## config.mk

```make
export PLATFORM = ihp-sg13g2
export DESIGN_NAME = vector_operand_fetch_flat
export DESIGN_NICKNAME = d
export VERILOG_FILES = /design/src/rtl/vector_operand_fetch_if.sv /design/src/rtl/vector_operand_fetch.sv /design/src/flat_wrapper.sv
export SDC_FILE = /design/constraint.sdc
export NUM_CORES = 1
export LEC_CHECK = 0
export ABC_CLOCK_PERIOD_IN_PS = 2200
export BUFFER_PORTS_ARGS = -buffer_cell sg13g2_buf_2
export CAP_MARGIN = 20
export CORE_AREA = 20 20 449 452
export CTS_CLUSTER_SIZE = 4
export DETAILED_ROUTE_END_ITERATION = 8
export DIE_AREA = 0 0 469 472
export MAX_ROUTING_LAYER = Metal4
export PLACE_DENSITY_LB_ADDON = 0.3
export SYNTH_ARGS = -nofsm -noshare
export SYNTH_HDL_FRONTEND = slang
export SYNTH_SLANG_ARGS = --single-unit
```

## constraint.sdc

```tcl
create_clock -name clk_i -period 2.2 [get_ports clk_i]
set_input_delay 0.22 -clock clk_i [delete_from_list [all_inputs] [get_ports clk_i]]
set_output_delay 0.22 -clock clk_i [all_outputs]
set_load 0.05 [all_outputs]
```

## src/rtl/vector_operand_fetch_if.sv

```systemverilog
// Issue, register-file, writeback and execute bundle for vector_operand_fetch.
// The slave side is the fetch stage; the master side is its environment.
interface vector_operand_fetch_if #(
  parameter int VLEN     = 256,
  parameter int NUM_REGS = 32,
  parameter int OPW      = 8
);
  logic                issue_valid_i;
  logic                issue_ready_o;
  logic [OPW-1:0]      issue_op_i;
  logic [4:0]          issue_vs1_i;
  logic [4:0]          issue_vs2_i;
  logic [4:0]          issue_vd_i;
  logic                issue_wen_i;
  logic [4:0]          rf_raddr1_o;
  logic [4:0]          rf_raddr2_o;
  logic [VLEN-1:0]     rf_rdata1_i;
  logic [VLEN-1:0]     rf_rdata2_i;
  logic                wb_we_i;
  logic [4:0]          wb_waddr_i;
  logic [VLEN-1:0]     wb_wdata_i;
  logic                ex_valid_o;
  logic                ex_ready_i;
  logic [OPW-1:0]      ex_op_o;
  logic [4:0]          ex_vd_o;
  logic                ex_wen_o;
  logic [VLEN-1:0]     ex_opa_o;
  logic [VLEN-1:0]     ex_opb_o;
  logic [NUM_REGS-1:0] sb_pending_o;

  modport slave (
    input  issue_valid_i, issue_op_i, issue_vs1_i, issue_vs2_i,
    input  issue_vd_i, issue_wen_i,
    input  rf_rdata1_i, rf_rdata2_i,
    input  wb_we_i, wb_waddr_i, wb_wdata_i,
    input  ex_ready_i,
    output issue_ready_o, rf_raddr1_o, rf_raddr2_o,
    output ex_valid_o, ex_op_o, ex_vd_o, ex_wen_o,
    output ex_opa_o, ex_opb_o, sb_pending_o
  );

  modport master (
    output issue_valid_i, issue_op_i, issue_vs1_i, issue_vs2_i,
    output issue_vd_i, issue_wen_i,
    output rf_rdata1_i, rf_rdata2_i,
    output wb_we_i, wb_waddr_i, wb_wdata_i,
    output ex_ready_i,
    input  issue_ready_o, rf_raddr1_o, rf_raddr2_o,
    input  ex_valid_o, ex_op_o, ex_vd_o, ex_wen_o,
    input  ex_opa_o, ex_opb_o, sb_pending_o
  );
endinterface

```

## src/rtl/vector_operand_fetch.sv

```systemverilog
// Vector operand fetch: scoreboarded issue, RF read, one-entry output reg.
// Define VOF_BYPASS_EN to forward same-cycle writeback into hazards/operands.
module vector_operand_fetch #(
  parameter int VLEN     = 256,
  parameter int NUM_REGS = 32,
  parameter int OPW      = 8
) (
  input  logic                  clk_i,
  input  logic                  rst_i,
  vector_operand_fetch_if.slave bus
);

  logic [NUM_REGS-1:0] pend;
  logic [NUM_REGS-1:0] pend_eff;
  logic [NUM_REGS-1:0] clr;
  logic [NUM_REGS-1:0] set;
  logic [VLEN-1:0]     opa_d;
  logic [VLEN-1:0]     opb_d;
  logic                wb_hit;
  logic                hazard;
  logic                slot_free;
  logic                accept;

  logic                ex_valid;
  logic [OPW-1:0]      ex_op;
  logic [4:0]          ex_vd;
  logic                ex_wen;
  logic [VLEN-1:0]     ex_opa;
  logic [VLEN-1:0]     ex_opb;

  assign bus.rf_raddr1_o = bus.issue_vs1_i;
  assign bus.rf_raddr2_o = bus.issue_vs2_i;

  assign wb_hit    = bus.wb_we_i && (bus.wb_waddr_i != 5'd0);
  assign slot_free = !ex_valid || bus.ex_ready_i;

  // Effective pending set and operand selection (forwarding when enabled)
  always_comb begin
    pend_eff = pend;
    opa_d    = bus.rf_rdata1_i;
    opb_d    = bus.rf_rdata2_i;
`ifdef VOF_BYPASS_EN
    if (wb_hit) begin
      pend_eff[bus.wb_waddr_i] = 1'b0;
      if (bus.wb_waddr_i == bus.issue_vs1_i) opa_d = bus.wb_wdata_i;
      if (bus.wb_waddr_i == bus.issue_vs2_i) opb_d = bus.wb_wdata_i;
    end
`endif
  end

  assign hazard = pend_eff[bus.issue_vs1_i]
                | pend_eff[bus.issue_vs2_i]
                | (bus.issue_wen_i & pend_eff[bus.issue_vd_i]);

  assign bus.issue_ready_o = slot_free && !hazard && !rst_i;
  assign accept = bus.issue_valid_i && bus.issue_ready_o;

  // Scoreboard clear/set masks; index 0 never participates
  always_comb begin
    clr = '0;
    set = '0;
    if (wb_hit) clr[bus.wb_waddr_i] = 1'b1;
    if (accept && bus.issue_wen_i && (bus.issue_vd_i != 5'd0))
      set[bus.issue_vd_i] = 1'b1;
  end

  // Scoreboard register; a same-index set overrides the clear
  always_ff @(posedge clk_i) begin
    if (rst_i) pend <= '0;
    else       pend <= (pend & ~clr) | set;
  end

  // Output entry: load on accept, drain on consume, hold otherwise
  always_ff @(posedge clk_i) begin
    if (rst_i) begin
      ex_valid <= 1'b0;
      ex_op    <= '0;
      ex_vd    <= '0;
      ex_wen   <= 1'b0;
      ex_opa   <= '0;
      ex_opb   <= '0;
    end else if (accept) begin
      ex_valid <= 1'b1;
      ex_op    <= bus.issue_op_i;
      ex_vd    <= bus.issue_vd_i;
      ex_wen   <= bus.issue_wen_i;
      ex_opa   <= opa_d;
      ex_opb   <= opb_d;
    end else if (bus.ex_ready_i) begin
      ex_valid <= 1'b0;
    end
  end

  assign bus.ex_valid_o   = ex_valid;
  assign bus.ex_op_o      = ex_op;
  assign bus.ex_vd_o      = ex_vd;
  assign bus.ex_wen_o     = ex_wen;
  assign bus.ex_opa_o     = ex_opa;
  assign bus.ex_opb_o     = ex_opb;
  assign bus.sb_pending_o = pend;

endmodule

```

## src/flat_wrapper.sv

```systemverilog
// flat-port wrapper written by rule: the top's interface ports become plain ports
module vector_operand_fetch_flat 
#(
  parameter int VLEN     = 256,
  parameter int NUM_REGS = 32,
  parameter int OPW      = 8
)
  (clk_i, rst_i, bus_issue_valid_i, bus_issue_op_i, bus_issue_vs1_i, bus_issue_vs2_i, bus_issue_vd_i, bus_issue_wen_i, bus_rf_rdata1_i, bus_rf_rdata2_i, bus_wb_we_i, bus_wb_waddr_i, bus_wb_wdata_i, bus_ex_ready_i, bus_issue_ready_o, bus_rf_raddr1_o, bus_rf_raddr2_o, bus_ex_valid_o, bus_ex_op_o, bus_ex_vd_o, bus_ex_wen_o, bus_ex_opa_o, bus_ex_opb_o, bus_sb_pending_o);
  vector_operand_fetch_if #(.VLEN(VLEN), .NUM_REGS(NUM_REGS), .OPW(OPW)) bus_i ();
  input  logic clk_i;
  input  logic rst_i;
  input wire logic [$bits(bus_i.issue_valid_i)-1:0] bus_issue_valid_i;
  input wire logic [$bits(bus_i.issue_op_i)-1:0] bus_issue_op_i;
  input wire logic [$bits(bus_i.issue_vs1_i)-1:0] bus_issue_vs1_i;
  input wire logic [$bits(bus_i.issue_vs2_i)-1:0] bus_issue_vs2_i;
  input wire logic [$bits(bus_i.issue_vd_i)-1:0] bus_issue_vd_i;
  input wire logic [$bits(bus_i.issue_wen_i)-1:0] bus_issue_wen_i;
  input wire logic [$bits(bus_i.rf_rdata1_i)-1:0] bus_rf_rdata1_i;
  input wire logic [$bits(bus_i.rf_rdata2_i)-1:0] bus_rf_rdata2_i;
  input wire logic [$bits(bus_i.wb_we_i)-1:0] bus_wb_we_i;
  input wire logic [$bits(bus_i.wb_waddr_i)-1:0] bus_wb_waddr_i;
  input wire logic [$bits(bus_i.wb_wdata_i)-1:0] bus_wb_wdata_i;
  input wire logic [$bits(bus_i.ex_ready_i)-1:0] bus_ex_ready_i;
  output wire logic [$bits(bus_i.issue_ready_o)-1:0] bus_issue_ready_o;
  output wire logic [$bits(bus_i.rf_raddr1_o)-1:0] bus_rf_raddr1_o;
  output wire logic [$bits(bus_i.rf_raddr2_o)-1:0] bus_rf_raddr2_o;
  output wire logic [$bits(bus_i.ex_valid_o)-1:0] bus_ex_valid_o;
  output wire logic [$bits(bus_i.ex_op_o)-1:0] bus_ex_op_o;
  output wire logic [$bits(bus_i.ex_vd_o)-1:0] bus_ex_vd_o;
  output wire logic [$bits(bus_i.ex_wen_o)-1:0] bus_ex_wen_o;
  output wire logic [$bits(bus_i.ex_opa_o)-1:0] bus_ex_opa_o;
  output wire logic [$bits(bus_i.ex_opb_o)-1:0] bus_ex_opb_o;
  output wire logic [$bits(bus_i.sb_pending_o)-1:0] bus_sb_pending_o;
  assign bus_i.issue_valid_i = bus_issue_valid_i;
  assign bus_i.issue_op_i = bus_issue_op_i;
  assign bus_i.issue_vs1_i = bus_issue_vs1_i;
  assign bus_i.issue_vs2_i = bus_issue_vs2_i;
  assign bus_i.issue_vd_i = bus_issue_vd_i;
  assign bus_i.issue_wen_i = bus_issue_wen_i;
  assign bus_i.rf_rdata1_i = bus_rf_rdata1_i;
  assign bus_i.rf_rdata2_i = bus_rf_rdata2_i;
  assign bus_i.wb_we_i = bus_wb_we_i;
  assign bus_i.wb_waddr_i = bus_wb_waddr_i;
  assign bus_i.wb_wdata_i = bus_wb_wdata_i;
  assign bus_i.ex_ready_i = bus_ex_ready_i;
  assign bus_issue_ready_o = bus_i.issue_ready_o;
  assign bus_rf_raddr1_o = bus_i.rf_raddr1_o;
  assign bus_rf_raddr2_o = bus_i.rf_raddr2_o;
  assign bus_ex_valid_o = bus_i.ex_valid_o;
  assign bus_ex_op_o = bus_i.ex_op_o;
  assign bus_ex_vd_o = bus_i.ex_vd_o;
  assign bus_ex_wen_o = bus_i.ex_wen_o;
  assign bus_ex_opa_o = bus_i.ex_opa_o;
  assign bus_ex_opb_o = bus_i.ex_opb_o;
  assign bus_sb_pending_o = bus_i.sb_pending_o;
  vector_operand_fetch #(.VLEN(VLEN), .NUM_REGS(NUM_REGS), .OPW(OPW)) u_core (.clk_i(clk_i), .rst_i(rst_i), .bus(bus_i));
endmodule
```

==> summary.txt, run 1 <==
Status
  – Outcome: finished with violations
  – Failing checks: max-fanout violations

Pwr
  – Sw power: 7.08 mW
  – Sw Ratio: 19.2%
  – Pwr/cell area: 469 nW/µm²
  – Seq pwr share: 40.2%
  – Power share of the combinational group: 11.1%
  – Peak VDD IR: 14.5 mV
  – Leak: 7290 nW
  – Pint: 29.7 mW
  – Clock network power share: 48.7%

Placed design
  – Post-DP Area: 60800 µm²
  – Count of input and output buffers: 1114
  – Placed insts: 3765
  – GPL Wtd Cong: 0.837
  – Setup WS pre-CTS: -0.174 ns
  – HPWL Detailed: 129 mm

CTS
  – Setup bufs post-CTS: 0
  – CTS H-Tree Depth: 5
  – Reg clk slew, reported paths: 0.02 ns
  – Num CTS Buffers: 189
  – CTS tree: done
  – CTS Buffer Depth: 4
  – CTS Root Buffer Type: buf_16
  – Clock Latency Late Sink: 0.41 ns
  – Clock sinks: 558

Layout
  – Fill cell count: 10645
  – Post-Layout Inst Area: 78500 µm²
  – Finished Layout Cells: 4495
  – Most frequent cells in the layout: buf_2, nor2b_1, dfrbpq_1, tiehi, mux2_1
  – Final nets: 5281
  – Synth-to-layout area growth: 66.8%
  – Commonest non-fill, non-tap cell in the layout: buf_2
  – Share of post-route cells with drive strength above 1: 31.1%

Timing
  – Tightest Pin Transition: 0.364 ns
  – Clock Skews: 0.0137 ns
  – Final min period: 2.13 ns
  – Final slew viol count: 0
  – Relative slew slack: 85.5%
  – RSZ-0062 raised after global routing: false
  – Max-fanout violation count: 1
  – Fmax: 470 MHz
  – Fin. Hold Viols: 0
  – Final period util: 96.8%
  – Final setup violation count: 0
  – Final hold slack: 0.111 ns
  – Final worst slack: 0.0713 ns

Synth
  – Post-synthesis register bit count: 558
  – Syn Inst Count: 2029
  – Synthesized area: 47000 µm²
  – Synth warn: 1
  – Distinct cell type count after synthesis: 30
  – Seq/Total Area, Yosys: 58.1%
  – Avg Cell Area, Syn: 23.2 µm²

Detailed routing
  – Drt wl/cell: 35.8 µm
  – DR DRC count: 0
  – Vias per cell: 5.01
  – Routed WL: 161 mm
  – Via count: 22524
  – Remaining antenna violation count: 0
  – First-pass DRT Iterations: 4
  – DR iter-0 viols: 994

Die
  – Core Area: 183000 µm²
  – Core Rows: 113
  – Initial Utilization: 25.7%
  – Io pins: 1372
  – Die width: 469 µm
  – Chip Height: 472 µm
  – Die ar.: 221000 µm²
  – # Taps: 0

Setup path
  – Worst-path maximum fanout: 8
  – Crit path arrival time: 2.41 ns
  – Critical path capture point type: flop
  – Crit path required time: 2.48 ns
  – Setup Crit Path Kind: primary input to flop
  – Crit start category: primary input

Flow run
  – Max-Cap Viols: 0

Global route
  – GRT Total Usage: 12.6%
  – Largest net degree at the start of global routing: 17
  – First-pass GRT wire length: 222 mm
  – Vias in the first global route: 24823
  – Total gr overflow: 0
  – Initial antenna violation count: 7

Min path
  – HP Class: primary input to flop
repair_timing:
item                                    in CTS  in global routing
cloned                                       0                  0
hold endpoints to repair                   523                  0
resized for setup                            1                  5
pin swaps                                    0                  1
endpoints found under the setup margin       8                 39
hold buffers                               523                  0
power groups by stage:
stage / sequential, mW / clock (mW) / combinational, mW
after floorplan: 15.8 / 0 / 1.27
after global placement: 14.8 / 0 / 3.42
after detailed placement: 14.9 / 0 / 3.43
after CTS: 14.8 / 18.1 / 4.07
after global routing: 14.8 / 18.6 / 4.30
final: 14.8 / 17.9 / 4.09
metal layers:
layer	vias up	global-route usage, %	wire length, µm
Metal5	-	-	0
Metal4	0	0.0920	2480
Metal3	322	15.0	72600
Metal2	10521	22.2	85900
Metal1	11681	-	-
final timing paths:
path / start / to / slack [ns] / depth (start not counted)
worst min-delay path: bus_issue_vd_i[4] / u_core.bus.ex_vd_o[4]$_SDFFE_PP0P_ / 0.11 / 2
worst max register to register: u_core.bus.sb_pending_o[7]$_SDFF_PP0_ / u_core.bus.ex_opb_o[121]$_SDFFE_PP0P_ / 0.13 / 13
worst min register to register: u_core.bus.ex_valid_o$_SDFFE_PP0P_ / u_core.bus.ex_valid_o$_SDFFE_PP0P_ / 0.35 / 2
worst max-delay path: bus_issue_vd_i[2] / u_core.bus.ex_opb_o[121]$_SDFFE_PP0P_ / 0.07 / 14
worst max-delay path: stages:
cell	delay [ns]
dlygate4sd3_1	0.37
buf_2	0.15
inv_1	0.07
nor3_2	0.14
a221oi_1	0.12
a221oi_1	0.19
or4_1	0.17
or4_1	0.14
buf_4	0.16
buf_8	0.11
buf_4	0.12
buf_4	0.10
buf_2	0.15
mux2_1	0.19
synth_stat cells:
cell type  count  area [µm²]
o21ai_1       55         499
buf_1         95         689
inv_1         10        54.4
tiehi          1        7.26
buf_8         53        1250
nand4_1        2        21.8
a21oi_1        6        54.4
mux2_1       537        9740
or3_1          1        12.7
mux4_1        18         686
a22oi_1        4        43.4
buf_16        10         454
dfrbpq_1     558       27300
nor2b_1      564        5120
nor3_1         8        72.6
nand2_1       40         290
and2_1         5        45.4
or2_1          1        9.07
or4_1          2        29.0
buf_2          3        27.2
buf_4         11         160
a221oi_1       6        87.1
nor2_1         7        50.8
tielo          1        7.26
inv_4          1        10.9
nand3_1       14         127
nor2b_2        1        12.7
nor3_2         2        32.7
nor4_1         1        10.9
nand2b_1      12         109
flip-flops by register name, indices dropped and copies added, names as in the netlist:
signal and cells:
u_core.bus.ex_op_o 8, u_core.bus.ex_opa_o 256, u_core.bus.ex_opb_o 256, u_core.bus.ex_valid_o 1, u_core.bus.ex_vd_o 5, u_core.bus.ex_wen_o 1, u_core.bus.sb_pending_o 31
final cells by class:
cell class / instances / area (µm²) / area share (%)
clock inverters: 1 / 7.26 / 0.00925
flip-flops and latches: 558 / 27300 / 34.8
inverters: 11 / 65.3 / 0.0832
repair buffers: 1874 / 20800 / 26.5
clock buffers: 201 / 9120 / 11.6
tie cells: 559 / 4060 / 5.17
diodes: 5 / 27.2 / 0.0347
multi-input cells: 1286 / 17100 / 21.7
stage by stage:
step                total power [mW]   TNS, ns  util, %
floorplan                       17.1         0        -
global placement                18.3  -0.00221     33.2
detailed placement              18.3     -4.81     33.2
CTS                             36.9         0     42.9
global route                    37.7         0     42.9
finish                          36.8         0     42.9
logic make-up (layout without fill, tap and decap cells):
logic type             Yosys count  after routing  share of synthesized area, %
and+or+nand+nor                660            660                          12.6
DFF                            558            558                          58.1
muxes                          555            555                          22.2
buffers and inverters          183           2087                          5.62
AOI/OAI and AO/OA               71             71                          1.45
other                            2            564                        0.0309
No activity file was read; power rests on OpenSTA's default activity.
==> run 2: changes to the inputs <==
--- a/config.mk
+++ b/config.mk
@@ -8,10 +8,12 @@
 export ABC_CLOCK_PERIOD_IN_PS = 2200
 export BUFFER_PORTS_ARGS = -buffer_cell sg13g2_buf_2
 export CAP_MARGIN = 20
-export CORE_AREA = 20 20 449 452
+export CELL_PAD_IN_SITES_DETAIL_PLACEMENT = 0
+export CELL_PAD_IN_SITES_GLOBAL_PLACEMENT = 1
+export CORE_AREA = 20 20 454 457
 export CTS_CLUSTER_SIZE = 4
 export DETAILED_ROUTE_END_ITERATION = 8
-export DIE_AREA = 0 0 469 472
+export DIE_AREA = 0 0 474 477
 export MAX_ROUTING_LAYER = Metal4
 export PLACE_DENSITY_LB_ADDON = 0.3
 export SYNTH_ARGS = -nofsm -noshare
==> run 2 against run 1 <==
Compared with the run above: the run still ends with max-fanout violations unresolved; largest cell class unchanged; largest power group unchanged; wire length decreased by 0.58%; total power increased by 0.18%; sequential share of layout area decreased by 0.11 points.
==> summary.txt, run 2 (synthesis gave the netlist of run 1 again) <==
Status
  – Outcome: finished with violations
  – Failing checks: max-fanout violations

Timing
  – Fin. Hold Viols: 0
  – RSZ-0062 raised after global routing: false
  – TNS Setup: 0 ns
  – Tightest Pin Transition: 0.450 ns
  – Final setup violation count: 0
  – Final min period: 2.07 ns
  – Max-fanout violation count: 1
  – Relative slew slack: 82.0%
  – Fmax: 484 MHz
  – Final period util: 93.9%
  – Clock Skews: 0.0149 ns
  – Final hold slack: 0.106 ns
  – Final slew viol count: 0

Layout
  – Synth-to-layout area growth: 67.4%
  – Commonest non-fill, non-tap cell in the layout: buf_2
  – Fill cell count: 11055
  – Final nets: 5276
  – Most frequent cells in the layout: buf_2, nor2b_1, dfrbpq_1, tiehi, mux2_1
  – Core Util, Final: 42.2%
  – Share of post-route cells with drive strength above 1: 31.5%

Setup path
  – Crit path required time: 2.49 ns
  – Worst-path maximum fanout: 8
  – Critical path capture point type: flop
  – Max incr delay on CP: 0.38 ns
  – Worst R2R Setup Slack: 0.18 ns
  – Critical R2R Launch: u_core.bus.sb_pending_o[1]$_SDFF_PP0_
  – Crit start category: primary input
  – Worst path cell trace: dlygate4sd3_1 -> buf_2 -> inv_1 -> nor3_2 -> a221oi_1 -> a221oi_1 -> or4_1 -> or4_1 -> buf_8 -> buf_4 -> buf_4 -> buf_2 -> mux2_1
  – Slowest CP cell: dlygate4sd3_1
  – Critical Path Start: bus_issue_vd_i[2]
  – Setup Crit Path Kind: primary input to flop
  – Crit path arrival time: 2.36 ns
  – Cell family with most CP delay: buffers and inverters
  – CP bufs+invs: 7

Detailed routing
  – Metal3 wire len: 77.1 mm
  – Via count: 22007
  – Metal2 wire length: 81.7 mm
  – Drt wl/cell: 35.7 µm
  – Metal4 wire length: 1.29 mm
  – DR DRC count: 0
  – Highest routed metal layer: Metal4
  – DR iter-0 viols: 848
  – Routed WL: 160 mm
  – Vias per cell: 4.90
  – First-pass DRT Iterations: 5
  – Remaining antenna violation count: 0

Global route
  – GRT Total Usage: 12.2%
  – Largest net degree at the start of global routing: 17
  – Total gr overflow: 0
  – Initial antenna violation count: 2
  – Vias in the first global route: 24800
  – First-pass GRT wire length: 218 mm

Min path
  – Hold_sp: bus_issue_vd_i[3]
  – HP Class: primary input to flop

CTS
  – Reg clk slew, reported paths: 0.02 ns
  – CTS H-Tree Depth: 5
  – CTS tree: done
  – CTS Root Buffer Type: buf_16
  – Num CTS Buffers: 189
  – Clock Latency Late Sink: 0.41 ns
  – Setup bufs post-CTS: 0
  – CTS Buffer Depth: 4
  – Clock sinks: 558

Placed design
  – Count of input and output buffers: 1114
  – GPL Wtd Cong: 0.769
  – HPWL Detailed: 130 mm

Pwr
  – Overall power: 36.8 mW
  – Leak: 7490 nW
  – Pwr/cell area: 468 nW/µm²
  – Peak VDD IR: 11.1 mV

Die
  – Core Area: 187000 µm²
  – Die width: 474 µm
  – Io pins: 1372
  – # Taps: 0
  – Initial Utilization: 25.2%
  – Die ar.: 226000 µm²
  – Core Rows: 114
  – Chip Height: 477 µm

Flow run
  – Max-Cap Viols: 0
==> run 2: timing repair <==
action                                 CTS  global route
setup endpoints to repair                0             8
endpoints found under the hold margin  523             0
gates resized for setup                  0             1
hold buffers                           523             0
==> run 2: layout make-up <==
cell class | count | area (µm²) | area share, %
Clock buffer | 201 | 9120 | 11.6
Sequential cell | 558 | 27300 | 34.7
Clock inverter | 1 | 7.26 | 0.00922
Multi-Input combinational cell | 1286 | 17100 | 21.7
Inverter | 11 | 65.3 | 0.0829
Tie cell | 559 | 4060 | 5.15
Antenna cell | 2 | 10.9 | 0.0138
Timing Repair Buffer | 1869 | 21100 | 26.8
==> run 2: worst reg2reg max path, delay by kind of cell, from the launching register on <==
family,cells,stage delay [ns]
flops,1,0.26
mux,2,0.29
compound gates,2,0.17
simple gates,2,0.52
buf+inv,5,0.67
==> run 2: report_power, final <==
part           switching (mW)  internal, mW
logic                    2.20          1.91
clock network            4.72          13.2
registers               0.193          14.6
total                    7.11          29.7
==> run 2: stage by stage <==
stage	setup WS, ns	std cells	area, µm²
after global routing	0.00280	4487	78700
after detailed placement	-0.188	3760	61100
after floorplan	0.398	2586	51100
final	0.134	4487	78700
after CTS	0.0619	4485	78700
after global placement	0.00427	3759	61100
==> run 2: final timing paths <==
path	endpoint	depth (start not counted)
max reg2reg	u_core.bus.ex_opb_o[235]$_SDFFE_PP0P_	11
max	u_core.bus.ex_opb_o[235]$_SDFFE_PP0P_	13
min reg2reg	u_core.bus.sb_pending_o[13]$_SDFF_PP0_	2
min	u_core.bus.ex_vd_o[3]$_SDFFE_PP0P_	2
==> run 2: layer usage <==
metal,track usage (%),up-vias
Metal5,-,-
Metal4,0.0473,0
Metal1,-,11666
Metal2,20.4,10159
Metal3,15.6,182
==> run 3: changes to the inputs <==
--- a/config.mk
+++ b/config.mk
@@ -10,12 +10,14 @@
 export CAP_MARGIN = 20
 export CELL_PAD_IN_SITES_DETAIL_PLACEMENT = 0
 export CELL_PAD_IN_SITES_GLOBAL_PLACEMENT = 1
-export CORE_AREA = 20 20 454 457
+export CORE_AREA = 18 18 452 455
 export CTS_CLUSTER_SIZE = 4
 export DETAILED_ROUTE_END_ITERATION = 8
-export DIE_AREA = 0 0 474 477
+export DIE_AREA = 0 0 470 473
 export MAX_ROUTING_LAYER = Metal4
 export PLACE_DENSITY_LB_ADDON = 0.3
+export RECOVER_POWER = 100
+export SKIP_LAST_GASP = 1
 export SYNTH_ARGS = -nofsm -noshare
 export SYNTH_HDL_FRONTEND = slang
 export SYNTH_SLANG_ARGS = --single-unit
==> run 3 against run 2 <==
Compared with the run above: the flow still finishes with violations (max-fanout violations); critical path depth up 1; count of clock-buffer cells in the layout stayed put; sequential cell count did not move; clock power barely moved; sequential power about the same; cell count about the same; total power is 0.47% lower; non-clock buffer count rose by 5; hold slack improved by 0.032 ns; sequential share of layout area is 0.59 points higher; maximum frequency fell by 3.2%; global-route usage about the same.
==> summary.txt, run 3 (synthesis gave the netlist of run 1 again) <==
Layout
  – FF/Latch Area: 27300 µm²
  – Commonest non-fill, non-tap cell in the layout: buf_1
  – Multi-input logic area: 17100 µm²
  – Core Util, Final: 41.1%
  – Final nets: 5281
  – Synth-to-layout area growth: 64.6%
  – Fill cell count: 11456
  – Most frequent cells in the layout: buf_1, buf_2, nor2b_1, dfrbpq_1, tiehi
  – Share of post-route cells with drive strength above 1: 18.0%
  – Post-Layout Inst Area: 77400 µm²

Detailed routing
  – Vias per cell: 4.96
  – First-pass DRT Iterations: 4
  – Via count: 22266
  – Drt wl/cell: 34.8 µm
  – Routed WL: 156 mm
  – Remaining antenna violation count: 0
  – DR iter-0 viols: 755
  – DR DRC count: 0

CTS
  – Reg clk slew, reported paths: 0.02 ns
  – CTS Buffer Depth: 4
  – # hold bufs at CTS: 525
  – CTS H-Tree Depth: 5
  – Clock sinks: 558
  – Setup bufs post-CTS: 0
  – CTS tree: done
  – Clock Latency Late Sink: 0.41 ns
  – Num CTS Buffers: 189
  – Post-CTS Resized: 0
  – CTS Root Buffer Type: buf_16

Timing
  – Final worst slack: 0.0654 ns
  – Max-fanout violation count: 1
  – Tightest Pin Transition: 0.501 ns
  – Final min period: 2.13 ns
  – Final hold slack: 0.138 ns
  – RSZ-0062 raised after global routing: false
  – Final slew viol count: 0
  – Final period util: 97.0%
  – Clock Skews: 0.0145 ns
  – Fin. Hold Viols: 0
  – Relative slew slack: 80.0%
  – Final setup violation count: 0
  – Fmax: 468 MHz

Setup path
  – Crit start category: primary input
  – Crit path required time: 2.49 ns
  – R2R cell count: 11
  – Setup Crit Path Kind: primary input to flop
  – Worst-path maximum fanout: 8
  – Crit path arrival time: 2.42 ns
  – Critical path capture point type: flop

Pwr
  – Sw Ratio: 19.4%
  – Peak VDD IR: 11.0 mV
  – Sw power: 7.11 mW
  – Pint: 29.6 mW
  – Pwr/cell area: 474 nW/µm²
  – Seq pwr share: 40.3%
  – Overall power: 36.7 mW
  – Leak: 7590 nW
  – Clock network power share: 49.0%
  – Power share of the combinational group: 10.7%

Die
  – Io pins: 1372
  – Die ar.: 222000 µm²
  – Die width: 470 µm
  – # Taps: 0
  – Initial Utilization: 25.0%
  – Core Area: 188000 µm²
  – Chip Height: 473 µm
  – Core Rows: 115

Min path
  – Hold Path Depth: 2
  – HP Class: primary input to flop

Global route
  – Initial antenna violation count: 1
  – Vias in the first global route: 24712
  – First-pass GRT wire length: 215 mm
  – GRT Total Usage: 12.2%
  – Total gr overflow: 0
  – Largest net degree at the start of global routing: 17

Placed design
  – Setup WS pre-CTS: -0.0662 ns
  – HPWL Detailed: 126 mm
  – GPL Wtd Cong: 0.801
  – Post-DP Area: 61000 µm²
  – Count of input and output buffers: 1114

Status
  – Failing checks: max-fanout violations
  – Outcome: finished with violations

Flow run
  – Max-Cap Viols: 0
[run 3: changes by cell type in the layout (fill, tap and decap cells not counted), sizes merged]
cell	delta
dlygate4sd3	+2
buf	+3
antennanp	-1
[run 3: final cells by class]
class	instances	area share [%]
flip-flops and latches	558	35.3
repair buffers	1874	25.6
clock buffers	201	11.8
inverters	11	0.0843
clock inverters	1	0.00937
tie cells	559	5.24
multi-input cells	1286	22.0
diodes	1	0.00703
[run 3: final timing paths]
check | slack (ns) | startpoint | end
max | 0.07 | bus_issue_vd_i[3] | u_core.bus.ex_opb_o[217]$_SDFFE_PP0P_
min | 0.14 | bus_issue_vd_i[0] | u_core.bus.ex_vd_o[0]$_SDFFE_PP0P_
max reg2reg | 0.19 | u_core.bus.sb_pending_o[2]$_SDFF_PP0_ | u_core.bus.ex_opb_o[217]$_SDFFE_PP0P_
min reg2reg | 0.37 | u_core.bus.ex_opa_o[224]$_SDFFE_PP0P_ | u_core.bus.ex_opa_o[224]$_SDFFE_PP0P_
[run 3: worst max-delay path, stage by stage]
cell           delay, ns
dlygate4sd3_1       0.37
buf_2               0.12
buf_8               0.09
mux4_1              0.24
mux2_1              0.12
nand3_1             0.06
nand2b_1            0.06
or4_1               0.21
or4_1               0.24
buf_8               0.12
buf_8               0.11
buf_8               0.09
buf_1               0.19
mux2_1              0.19
[run 3: routing by layer]
| metal | GRT usage [%] | routed length, µm | vias to the layer above |
|---|---|---|---|
| Metal1 | - | - | 11660 |
| Metal2 | 20.0 | 78800 | 10417 |
| Metal3 | 15.7 | 76100 | 189 |
| Metal4 | 0.0452 | 1450 | 0 |
| Metal5 | - | 0 | - |
[run 3: power groups by stage]
stage,logic [mW],registers (mW),clock network (mW)
floorplan,1.27,15.8,0
global placement,3.46,14.8,0
detailed placement,3.46,14.9,0
CTS,4.11,14.8,18.1
global route,4.15,14.8,18.7
finish,3.92,14.8,18.0
[run 3: through the flow]
step                      TNS, ns  cells
final                           0   4491
after global routing            0   4491
after CTS                       0   4490
after detailed placement    -5.38   3763
after global placement      -2.16   3763
after floorplan                 0   2586
